`src/rtl/int_to_fp32_seq.sv`:
```
// Sequential integer-to-IEEE-754 single-precision converter with iterative
// normalisation (one left shift per cycle) and round-to-nearest-even.
module int_to_fp32_seq #(
    parameter bit SIGNED = 1'b1
) (
    input  logic        clk,
    input  logic        rst_n,
    input  logic [31:0] din,
    input  logic        in_valid,
    output logic        in_ready,
    output logic [31:0] dout,
    output logic        out_valid,
    input  logic        out_ready
);

    typedef enum logic [1:0] {
        IDLE  = 2'd0,
        NORM  = 2'd1,
        ROUND = 2'd2,
        DONE  = 2'd3
    } state_t;

    state_t      state_q, state_d;
    logic [31:0] mag_q, mag_d;
    logic        sign_q, sign_d;
    logic [4:0]  cnt_q, cnt_d;
    logic [31:0] dout_q, dout_d;
    logic        in_ready_q, in_ready_d;
    logic        out_valid_q, out_valid_d;
    logic        din_sign_s;

    // Packs a normalised magnitude (hidden bit already stripped) into a float.
    // The exponent cannot exceed 159 even after a rounding carry.
    function automatic logic [31:0] pack_round(
        input logic        s,
        input logic [30:0] m,
        input logic [4:0]  c
    );
        logic [7:0]  exp_v;
        logic [23:0] frac_sum;
        logic        guard;
        logic        sticky;
        logic        up;
        exp_v    = 8'd158 - {3'd0, c};
        guard    = m[7];
        sticky   = |m[6:0];
        up       = guard & (sticky | m[8]);
        frac_sum = {1'b0, m[30:8]} + {23'd0, up};
        if (frac_sum[23]) begin
            exp_v = exp_v + 8'd1;
        end else begin
            exp_v = exp_v;
        end
        return {s, exp_v, frac_sum[22:0]};
    endfunction

    assign din_sign_s = SIGNED & din[31];

    // Next-state and datapath logic for the conversion FSM.
    always_comb begin
        state_d = state_q;
        mag_d   = mag_q;
        sign_d  = sign_q;
        cnt_d   = cnt_q;
        dout_d  = dout_q;
        case (state_q)
            IDLE: begin
                if (in_valid && in_ready_q) begin
                    sign_d = din_sign_s;
                    mag_d  = din_sign_s ? (~din + 32'd1) : din;
                    cnt_d  = 5'd0;
                    if (din == 32'd0) begin
                        dout_d  = 32'd0;
                        state_d = DONE;
                    end else begin
                        state_d = NORM;
                    end
                end else begin
                    state_d = IDLE;
                end
            end
            NORM: begin
                if (mag_q[31]) begin
                    state_d = ROUND;
                end else begin
                    mag_d = {mag_q[30:0], 1'b0};
                    cnt_d = cnt_q + 5'd1;
                end
            end
            ROUND: begin
                dout_d  = pack_round(sign_q, mag_q[30:0], cnt_q);
                state_d = DONE;
            end
            DONE: begin
                if (out_ready) begin
                    state_d = IDLE;
                end else begin
                    state_d = DONE;
                end
            end
            default: begin
                state_d = IDLE;
            end
        endcase
        // Handshake flags are registered copies of the upcoming state.
        in_ready_d  = (state_d == IDLE);
        out_valid_d = (state_d == DONE);
    end

    // State and datapath registers.
    always_ff @(posedge clk or negedge rst_n) begin
        if (!rst_n) begin
            state_q     <= IDLE;
            mag_q       <= 32'd0;
            sign_q      <= 1'b0;
            cnt_q       <= 5'd0;
            dout_q      <= 32'd0;
            in_ready_q  <= 1'b0;
            out_valid_q <= 1'b0;
        end else begin
            state_q     <= state_d;
            mag_q       <= mag_d;
            sign_q      <= sign_d;
            cnt_q       <= cnt_d;
            dout_q      <= dout_d;
            in_ready_q  <= in_ready_d;
            out_valid_q <= out_valid_d;
        end
    end

    assign in_ready  = in_ready_q;
    assign out_valid = out_valid_q;
    assign dout      = dout_q;

endmodule

```
`config.mk`:
```
export PLATFORM = asap7
export DESIGN_NAME = int_to_fp32_seq
export DESIGN_NICKNAME = d
export VERILOG_FILES = /design/src/rtl/int_to_fp32_seq.sv
export SDC_FILE = /design/constraint.sdc
export NUM_CORES = 1
export LEC_CHECK = 0
export ABC_AREA = 1
export BUFFER_PORTS_ARGS = -buffer_cell BUFx2_ASAP7_75t_R
export CELL_PAD_IN_SITES_DETAIL_PLACEMENT = 2
export CELL_PAD_IN_SITES_GLOBAL_PLACEMENT = 2
export CORE_ASPECT_RATIO = 0.75
export CORE_MARGIN = 1
export CORE_UTILIZATION = 24
export CORNER = TC
export CTS_CLUSTER_DIAMETER = 5
export DETAILED_ROUTE_END_ITERATION = 8
export GPL_TIMING_DRIVEN = 0
export PLACE_DENSITY_LB_ADDON = 0.1
export SYNTH_ARGS = -nofsm -noshare
export SYNTH_HDL_FRONTEND = slang
export SYNTH_SLANG_ARGS = --single-unit
```
`constraint.sdc`:
```
# times in ps, capacitances in fF
create_clock -name clk -period 290 [get_ports clk]
set_clock_uncertainty 15 [all_clocks]
set_input_delay 58 -clock clk [delete_from_list [all_inputs] [get_ports clk]]
set_output_delay 58 -clock clk [all_outputs]
set_load 1 [all_outputs]
```
Word level (Yosys, flattened, before mapping)
Cells that the tools add are included.

word-level totals
  register bits = 74
  bits in latches = 0
  bits in writable memories = 0
  memory bits (read-only) = 0
  memories kept = 0

operators by class
  add/subtract/negate cells = 5
  multipliers = 0
  divide/modulo/power cells = 0
  magnitude comparators = 0
  equal/unequal tests = 7
  shift operators = 0
  multiplexer cells = 16
  bitwise gates (word level) = 3
  reductions and logical operators = 11

operators with widths
  operator                 count
  $mux W32                 5
  $pmux W32 S2             2
  $add A32 B1 Y32 const B  1
  $logic_not A32 Y1        1
  $not A32 Y32             1
  $add A23 B1 Y24          1
  $mux W5                  2
  $pmux W5 S2              1
  $add A8 B1 Y8 const B    1
  $mux W2                  4
  $mux W8                  1
  $pmux W2 S4              1
  $sub A8 B5 Y8 const A    1
  $reduce_or A7 Y1         1
  $eq A2 B2 Y1 const B     3
  $ne A2 B2 Y1 const B     3
  $reduce_and A3 Y1        2
  $add A5 B1 Y5 const B    1
  $logic_not A2 Y1         2
  $reduce_and A2 Y1        2
  $reduce_bool A2 Y1       2
  $eq A2 B1 Y1 const B     1
  $and A1 B1 Y1            1
  $logic_and A1 B1 Y1      1
  $or A1 B1 Y1             1

Longest topological paths before layout
Gate-level depths: netlist (run 1).

  depth after elaboration = 6
  mapped depth = 9

Worst setup path after synthesis (run 1)
No wires, ideal clock.

  kind = register -> register
  start = reg state_q[0]
  end = reg mag_q[22]
  setup time = 23.0 ps
  arrival = 240.1 ps
  required time = 252.0 ps
  slack = 11.9 ps
  cell stages (with the launch flop) = 8
  period minus slack after synthesis = 278.1 ps
  path through = DFFASRHQNx1 > INVx2 > AND3x1 > BUFx3 > NOR2x2 > BUFx3 > AND2x2 > AOI21x1

on the way
  longest elaborated chain between the ends = 3
  elaborated cells between the ends (all ways) = 7

ends and longest elaborated chain
  element                                                              RTL line  source
  start, declared                                                      23        state_t state_q, state_d;
  start signal, assigned                                               121       state_q <= state_d;
  $eq A2 B1 Y1 or $logic_not A2 Y1 (tied branches)                     66        case (state_q)
  $ne A2 B2 Y1 (no source line) or $reduce_bool A2 Y1 (tied branches)  --
  $reduce_and A3 Y1 (no source line)                                   --
  end signal, assigned                                                 122       mag_q <= mag_d;
  end, declared                                                        24        logic [31:0] mag_q, mag_d;

Several ways; a longest one is shown, not always the timed one.
A chain may end at the register's enable or synchronous reset.

Worst setup path after layout (run 1)
  start = reg mag_q[8]
  end = reg dout_q[21], in the netlist dout[21]

on the way
  longest elaborated chain between the ends = 4

ends and longest elaborated chain
  element               RTL line  source
  $or A1 B1 Y1          47        up = guard & (sticky | m[8]);
  $and A1 B1 Y1         47
  $add A23 B1 Y24 (*)   48        frac_sum = {1'b0, m[30:8]} + {23'd0, up};
  $pmux W32 S2 (*)      66
  end signal, assigned  125       dout_q <= dout_d;
  end, declared         27        logic [31:0] dout_q, dout_d;

Mark *: on every way between the ends. The rest lies on a longest branch, timed or not.

==> summary.md, run 1 <==
| Metric | Value |
|---|---|
| Maximum clock insertion buffer count | `2` |
| Max-Cap Viols | `0` |
| Synth cell types | `33` |
| First-pass GRT wire length | `3550 µm` |
| Cell Area, Synth | `80.2 µm²` |
| Crit share post-route | `97.3%` |
| Clock sink total | `73` |
| Area delta synth->final | `21.1%` |
| CTS Buf Count | `9` |
| Starting density of the core | `24.3%` |
| CTS H-tree lvls | `3` |
| # IOs | `70` |
| Die W | `23.1 µm` |
| Initial DRC count | `104` |
| Site Rows | `58` |
| Pin count of the biggest net entering global routing | `28` |
| Number of remaining DRC errors | `0` |
| DR vias/cell | `6.52` |
| Worst Tran Pin Value | `74.5 ps` |
| Clk Latency, worst-skew pair | `66 ps` |
| Total number of vias | `6114` |
| Core area | `330 µm²` |
| Antenna viol nets, final | `0` |
| Fraction of layout cells with a size suffix above 1 | `29.6%` |
| Arrival time of the worst setup path | `315 ps` |
| Port buffer count | `69` |
| F_max | `3540 MHz` |
| CTS tree | `built` |
| Die area | `412 µm²` |
| Die H | `17.8 µm` |
| RSZ-0062 raised after global routing | `yes` |
| Gr usage total | `7.00%` |
| Number of global-route vias before repair | `6049` |
| Slew margin rel. | `76.7%` |
| Number of diodes | `0` |
| Drt wl/cell | `2.48 µm` |
| Synthesized instance count | `637` |
| GRT overflow | `0` |
| Yosys reg bits | `73` |
| PwrDens | `19900 nW/µm²` |
| Max IR drop VDD | `0.00409 V` |
| LEAKAGE | `0.0660 µW` |
| Hold Crit Class | `in -> reg` |
| Element type at the critical path start | `flip-flop` |
| Status | `finished clean` |
| Clk root buf | `BUFx4` |
| M3 WL | `1050 µm` |
| Routed WL | `2320 µm` |
| Net count, final | `853` |
| Commonest non-fill, non-tap cell in the layout | `INVx1` |
| Max-slew violation count | `0` |
| Avg Cell Area, Syn | `0.126 µm²` |
| DRT Pass-1 Iters | `4` |
| Final Critical Period | `282 ps` |
| Worst Setup End Kind | `flip-flop` |
| M2 Wirelength | `1160 µm` |
| R2r setup slk | `8 ps` |
| Most frequent cells in the layout | `INVx1 (87), BUFx2 (84), NOR2x1 (77)` |
| Final hold vios | `0` |
| Setup ws final | `7.79 ps` |
| Post-DP HPWL | `1920 µm` |
| # setup viols final | `0` |
| Critical Path RT | `323 ps` |
| Worst Path Max Fanout | `5` |
| Post-place instance area | `92.6 µm²` |
| Fill cell total of the finished layout | `1864` |
| Final instance area | `97.1 µm²` |
| Setup CP Type | `reg -> reg` |
| Gpl congestion | `0.534` |
| Setup WS pre-CTS | `-35.8 ps` |
| CTS clk-pin slew, worst paths | `27 ps` |
| M4 Wirelength | `67 µm` |
| Synth warn | `1` |
| Sequential share of the synthesized area | `34.5%` |
==> cell type report <==
| class | instances | area (µm²) | share of cell area (%) |
|---|---|---|---|
| repair buffers | 97 | 8.15 | 8.39 |
| tie cells | 73 | 3.19 | 3.29 |
| well taps | 116 | 3.38 | 3.48 |
| flip-flops and latches | 73 | 27.7 | 28.5 |
| plain buffers | 22 | 2.19 | 2.25 |
| multi-input cells | 449 | 46.7 | 48.1 |
| clock buffers | 12 | 1.37 | 1.41 |
| clock inverters | 4 | 0.306 | 0.315 |
| inverters | 92 | 4.14 | 4.26 |
==> worst paths after layout <==
check                                  end  cells past startpoint      from
worst max-delay path              dout[21]                      8  mag_q[8]
worst min-delay path             mag_q[23]                      3   din[23]
worst max register to register    dout[21]                      8  mag_q[8]
worst min register to register    dout[31]                      1  dout[31]
max in group asynchronous       state_q[1]                      5     rst_n
min in group asynchronous         dout[20]                      3     rst_n
==> worst max-delay path, stage by stage, from the launching register on <==
cell	delay (ps)
DFFASRHQNx1	75
NOR2x2	24
NAND2x2	27
NOR3x1	30
NAND3x1	33
INVx1	15
AOI21x1	15
NAND2x1	14
NAND2x1	12
==> flip-flops by register name, indices dropped and copies added, names as in the netlist <==
| register | count |
|---|---|
| dout | 31 |
| cnt_q | 5 |
| mag_q | 32 |
| sign_q | 1 |
| state_q | 2 |
| in_ready | 1 |
| out_valid | 1 |
==> cell usage after synthesis <==
cell type / n / share of area, %
INVx1: 88 / 4.8
NOR2x1: 78 / 8.5
DFFASRHQNx1: 73 / 35
NAND2x1: 65 / 7.1
OAI21x1: 65 / 9.5
AND2x2: 50 / 5.5
AO21x1: 35 / 3.8
AOI21x1: 26 / 3.8
AND3x1: 21 / 2.3
OA21x2: 20 / 2.5
OAI22x1: 15 / 2.7
BUFx2: 12 / 1.1
OR3x1: 12 / 1.3
AOI22x1: 11 / 2.0
NOR2x2: 8 / 1.5
XOR2x2: 8 / 1.6
OA22x2: 7 / 1.3
AND4x1: 6 / 0.76
AO22x1: 5 / 0.82
BUFx3: 5 / 0.55
NAND3x1: 5 / 1.0
BUFx6f: 3 / 0.55
INVx2: 3 / 0.22
NAND2x2: 3 / 0.55
OR4x1: 3 / 0.38
BUFx4f: 2 / 0.29
NOR3x1: 2 / 0.40
AND3x2: 1 / 0.13
AO221x1: 1 / 0.18
INVx3: 1 / 0.091
OR2x2: 1 / 0.11
TIEHIx1: 1 / 0.055
XNOR2x2: 1 / 0.20
==> power breakdown <==
| group | switching [µW] | internal (µW) |
|---|---|---|
| registers | 136 | 493 |
| clock network | 112 | 90.8 |
| logic | 606 | 492 |
| total | 854 | 1080 |
==> metrics by stage <==
| step | cells | total power [µW] | hold slack, ps | TNS [ps] | util [%] |
|---|---|---|---|---|---|
| 6_report | 938 | 1930 | 3.43 | 0 | 29.4 |
| 5_1_grt | 938 | 2030 | 0.0943 | -12.1 | 29.4 |
| 4_1_cts | 924 | 1910 | 0.107 | 0 | 28.9 |
| 3_5_place_dp | 897 | 1680 | 42.2 | -1209 | 28.1 |
| 3_3_place_gp | 894 | 1670 | 41.3 | -1212 | 27.8 |
| 2_1_floorplan | 709 | 1430 | 21.8 | 0 | - |
==> kinds of logic after synthesis <==
kind of cell	count (synthesis)	share of synthesized area [%]
AO/OA/AOI/OAI	185	26.6
XOR/XNOR	9	1.80
buffers and inverters	114	7.58
flip-flops	73	34.5
other	1	0.0546
AND/OR/NAND/NOR	255	29.4
==> what timing repair did <==
item	CTS	global route
hold endpoints to repair	7	2
gates resized for setup	4	12
setup endpoints to repair	64	42
pin swaps	1	5
hold buffers	2	2
setup buffers	9	12
==> layer usage <==
metal,GRT usage [%],up-vias,share of wire (%)
M7,0,-,0
M6,0,0,0
M5,1.60,0,2.0
M4,1.17,44,2.9
M3,13.1,157,45
M2,18.4,3544,50
M1,-,2369,-
(Power assumes the default switching activity.)
==> run 2, diff against run 1 <==
- CAP_MARGIN: default -> 25
- GPL_TIMING_DRIVEN: 0 -> default
==> summary.md, run 2 (synthesis results as in run 1) <==
| Metric | Value |
|---|---|
| RSZ-0062 raised after global routing | `no (was yes)` |
| Gate power share | `58.0% (was 56.9%)` |
| LEAKAGE | `0.0718 µW (was 0.0660 µW)` |
| Total number of vias | `6153 (was 6114)` |
| Clk Latency, worst-skew pair | `65 ps (was 66 ps)` |
| Most common cell on crit path | `BUFx3 (was NAND2x1)` |
| Clock power frac | `11.3% (was 10.5%)` |
| Port buffer count | `69 (unchanged)` |
| Worst reg2reg path depth | `7 (was 8)` |
| Hold depth | `3 (unchanged)` |
| Post-Route Utilization | `30.6% (was 29.4%)` |
| CTS tree | `built (unchanged)` |
| First-pass GRT wire length | `3480 µm (was 3550 µm)` |
| Fin Setup TNS | `0 ps (unchanged)` |
| Number of remaining DRC errors | `0 (unchanged)` |
| Crit path max-delay family | `simple AND/OR/NAND/NOR gates (unchanged)` |
| Number of diodes | `0 (unchanged)` |
| Worst Setup End Kind | `flip-flop (unchanged)` |
| DR vias/cell | `6.28 (was 6.52)` |
| # setup viols final | `0 (unchanged)` |
| Gr usage total | `6.73% (was 7.00%)` |
| Int Pwr | `1110 µW (was 1080 µW)` |
| GRT overflow | `0 (unchanged)` |
| Crit. path cell count | `7 (was 8)` |
| Hold Crit Class | `in -> reg (unchanged)` |
| Maximum clock insertion buffer count | `2 (unchanged)` |
| Site Rows | `58 (unchanged)` |
| Critical Path RT | `334 ps (was 323 ps)` |
| Core area | `330 µm² (unchanged)` |
| Antenna viol nets, final | `0 (unchanged)` |
| Clk root buf | `BUFx4 (unchanged)` |
| Max-Cap Viols | `0 (unchanged)` |
| CTS Buf Count | `9 (unchanged)` |
| Most flops, register | `mag_q (unchanged)` |
| Drt wl/cell | `2.28 µm (was 2.48 µm)` |
| Routed WL | `2230 µm (was 2320 µm)` |
| Die H | `17.8 µm (unchanged)` |
| Initial DRC count | `64 (was 104)` |
| Element type at the critical path start | `flip-flop (unchanged)` |
| F_max | `3630 MHz (was 3540 MHz)` |
| Gpl congestion | `0.534 (about the same)` |
| Max FFs per register | `32 (unchanged)` |
| Final hold vios | `0 (unchanged)` |
| Number of global-route vias before repair | `6122 (was 6049)` |
| Fraction of layout cells with a size suffix above 1 | `32.5% (was 29.6%)` |
| Largest stage delay, worst path | `73 ps (was 75 ps)` |
| DRT Pass-1 Iters | `4 (unchanged)` |
| PwrDens | `19400 nW/µm² (was 19900 nW/µm²)` |
| Register share of total power | `30.8% (was 32.6%)` |
| Bufs and invs on worst path | `2 (was 1)` |
| Post-DP HPWL | `1920 µm (about the same)` |
| Net count, final | `895 (was 853)` |
| Switching part of the total power | `43.3% (was 44.3%)` |
| CTS H-tree lvls | `3 (unchanged)` |
| CTS clk-pin slew, worst paths | `26 ps (was 27 ps)` |
| Fill cell total of the finished layout | `1883 (was 1864)` |
| Worst Tran Pin Value | `76.2 ps (was 74.5 ps)` |
| Max IR drop VDD | `0.00368 V (was 0.00409 V)` |
| Worst Path Max Fanout | `6 (was 5)` |
| Clock sink total | `73 (unchanged)` |
| CP cell instances | `NOR2x2 > NAND2x2 > BUFx3 > OR4x1 > BUFx3 > OAI21x1 > OAI22x1 (was NOR2x2 > NAND2x2 > NOR3x1 > NAND3x1 > INVx1 > AOI21x1 > NAND2x1 > NAND2x1)` |
| Die W | `23.1 µm (unchanged)` |
| Status | `finished clean (unchanged)` |
| Arrival time of the worst setup path | `320 ps (was 315 ps)` |
| Most frequent cells in the layout | `INVx1 (88), NOR2x1 (78), DFFASRHQNx1 (73), TIEHIx1 (73), BUFx3 (73) (was INVx1 (87), BUFx2 (84), NOR2x1 (77))` |
| Die area | `412 µm² (unchanged)` |
| Final Critical Period | `275 ps (was 282 ps)` |
| Pin count of the biggest net entering global routing | `42 (was 28)` |
| Area delta synth->final | `25.9% (was 21.1%)` |
| Crit share post-route | `94.9% (was 97.3%)` |
| Power Total | `1960 µW (was 1930 µW)` |
| Max-slew violation count | `0 (unchanged)` |
| P_sw | `848 µW (was 854 µW)` |
| Critical Path Slowest Stage Cell | `DFFASRHQNx1 (unchanged)` |
| # IOs | `70 (unchanged)` |
| Setup ws final | `14.8 ps (was 7.79 ps)` |
| Setup WS pre-CTS | `-4.55 ps (was -35.8 ps)` |
| Starting density of the core | `24.3% (unchanged)` |
| Commonest non-fill, non-tap cell in the layout | `INVx1 (unchanged)` |
| Setup CP Type | `reg -> reg (unchanged)` |
| Slew margin rel. | `76.2% (was 76.7%)` |
## run 2: changes by cell type in the layout (fill, tap and decap cells not counted), moves of 2 or more
cell,delta
BUFx16f,-2
BUFx2,-12
NAND2x1,+2
BUFx3,+50
BUFx10,+4
INVx4,-2
NAND2x2,-2
BUFx6f,+6
## run 2: final timing paths
check	to	start	slack [ps]
worst max-delay path	dout[20]	mag_q[8]	15
worst min-delay path	mag_q[28]	din[28]	5
worst max register to register	dout[20]	mag_q[8]	15
worst min register to register	dout[30]	dout[30]	41
max in group asynchronous	dout[26]	rst_n	210
min in group asynchronous	mag_q[28]	rst_n	9
## run 2: per-stage QoR
stage | instances | hold slack [ps] | instance area, µm²
finish | 980 | 4.66 | 101
global route | 980 | 0.833 | 101
CTS | 977 | 1.84 | 101
detailed placement | 958 | 43.0 | 98.3
global placement | 958 | 41.9 | 98.3
floorplan | 709 | 21.8 | 83.3
## run 2: timing repair
action                                  in CTS  in global routing
hold endpoints to repair                     9                  0
resized for setup                            0                  1
setup buffers                                0                  3
endpoints found under the setup margin       0                  5
hold buffers                                 3                  0
## run 2: power groups by stage
stage          combinational (µW)  clock (µW)  sequential [µW]
2_1_floorplan                 811           0              621
3_3_place_gp                 1130           0              614
3_5_place_dp                 1140           0              617
4_1_cts                      1150         228              607
5_1_grt                      1210         238              616
6_report                     1140         221              603
## run 2: cell type report
type                       count  area [µm²]  share of cell area (%)
multi-input combinational    449        46.4                    46.0
sequential                    73        27.7                    27.4
timing repair buffer         161        14.1                    14.0
inverter                      92        4.10                    4.06
tap                          116        3.38                    3.35
tie                           73        3.19                    3.16
clock buffer                  12        1.53                    1.52
clock inverter                 4       0.569                   0.563
## run 2: routing by layer
| metal | share of wire, % | global-route usage (%) | wire, µm | vias up |
|---|---|---|---|---|
| M5 | 1.6 | 1.13 | 35 | 0 |
| M6 | 0 | 0 | 0 | 0 |
| M1 | - | - | - | 2454 |
| M7 | 0 | 0 | 0 | - |
| M4 | 3.2 | 1.28 | 72 | 42 |
| M2 | 50 | 17.9 | 1110 | 3477 |
| M3 | 45 | 12.6 | 1020 | 180 |
## run 2: worst reg2reg max path: stages (launching register included)
cell and delay, ps:
DFFASRHQNx1 73, NOR2x2 22, NAND2x2 22, BUFx3 26, OR4x1 52, BUFx3 32, OAI21x1 14, OAI22x1 13
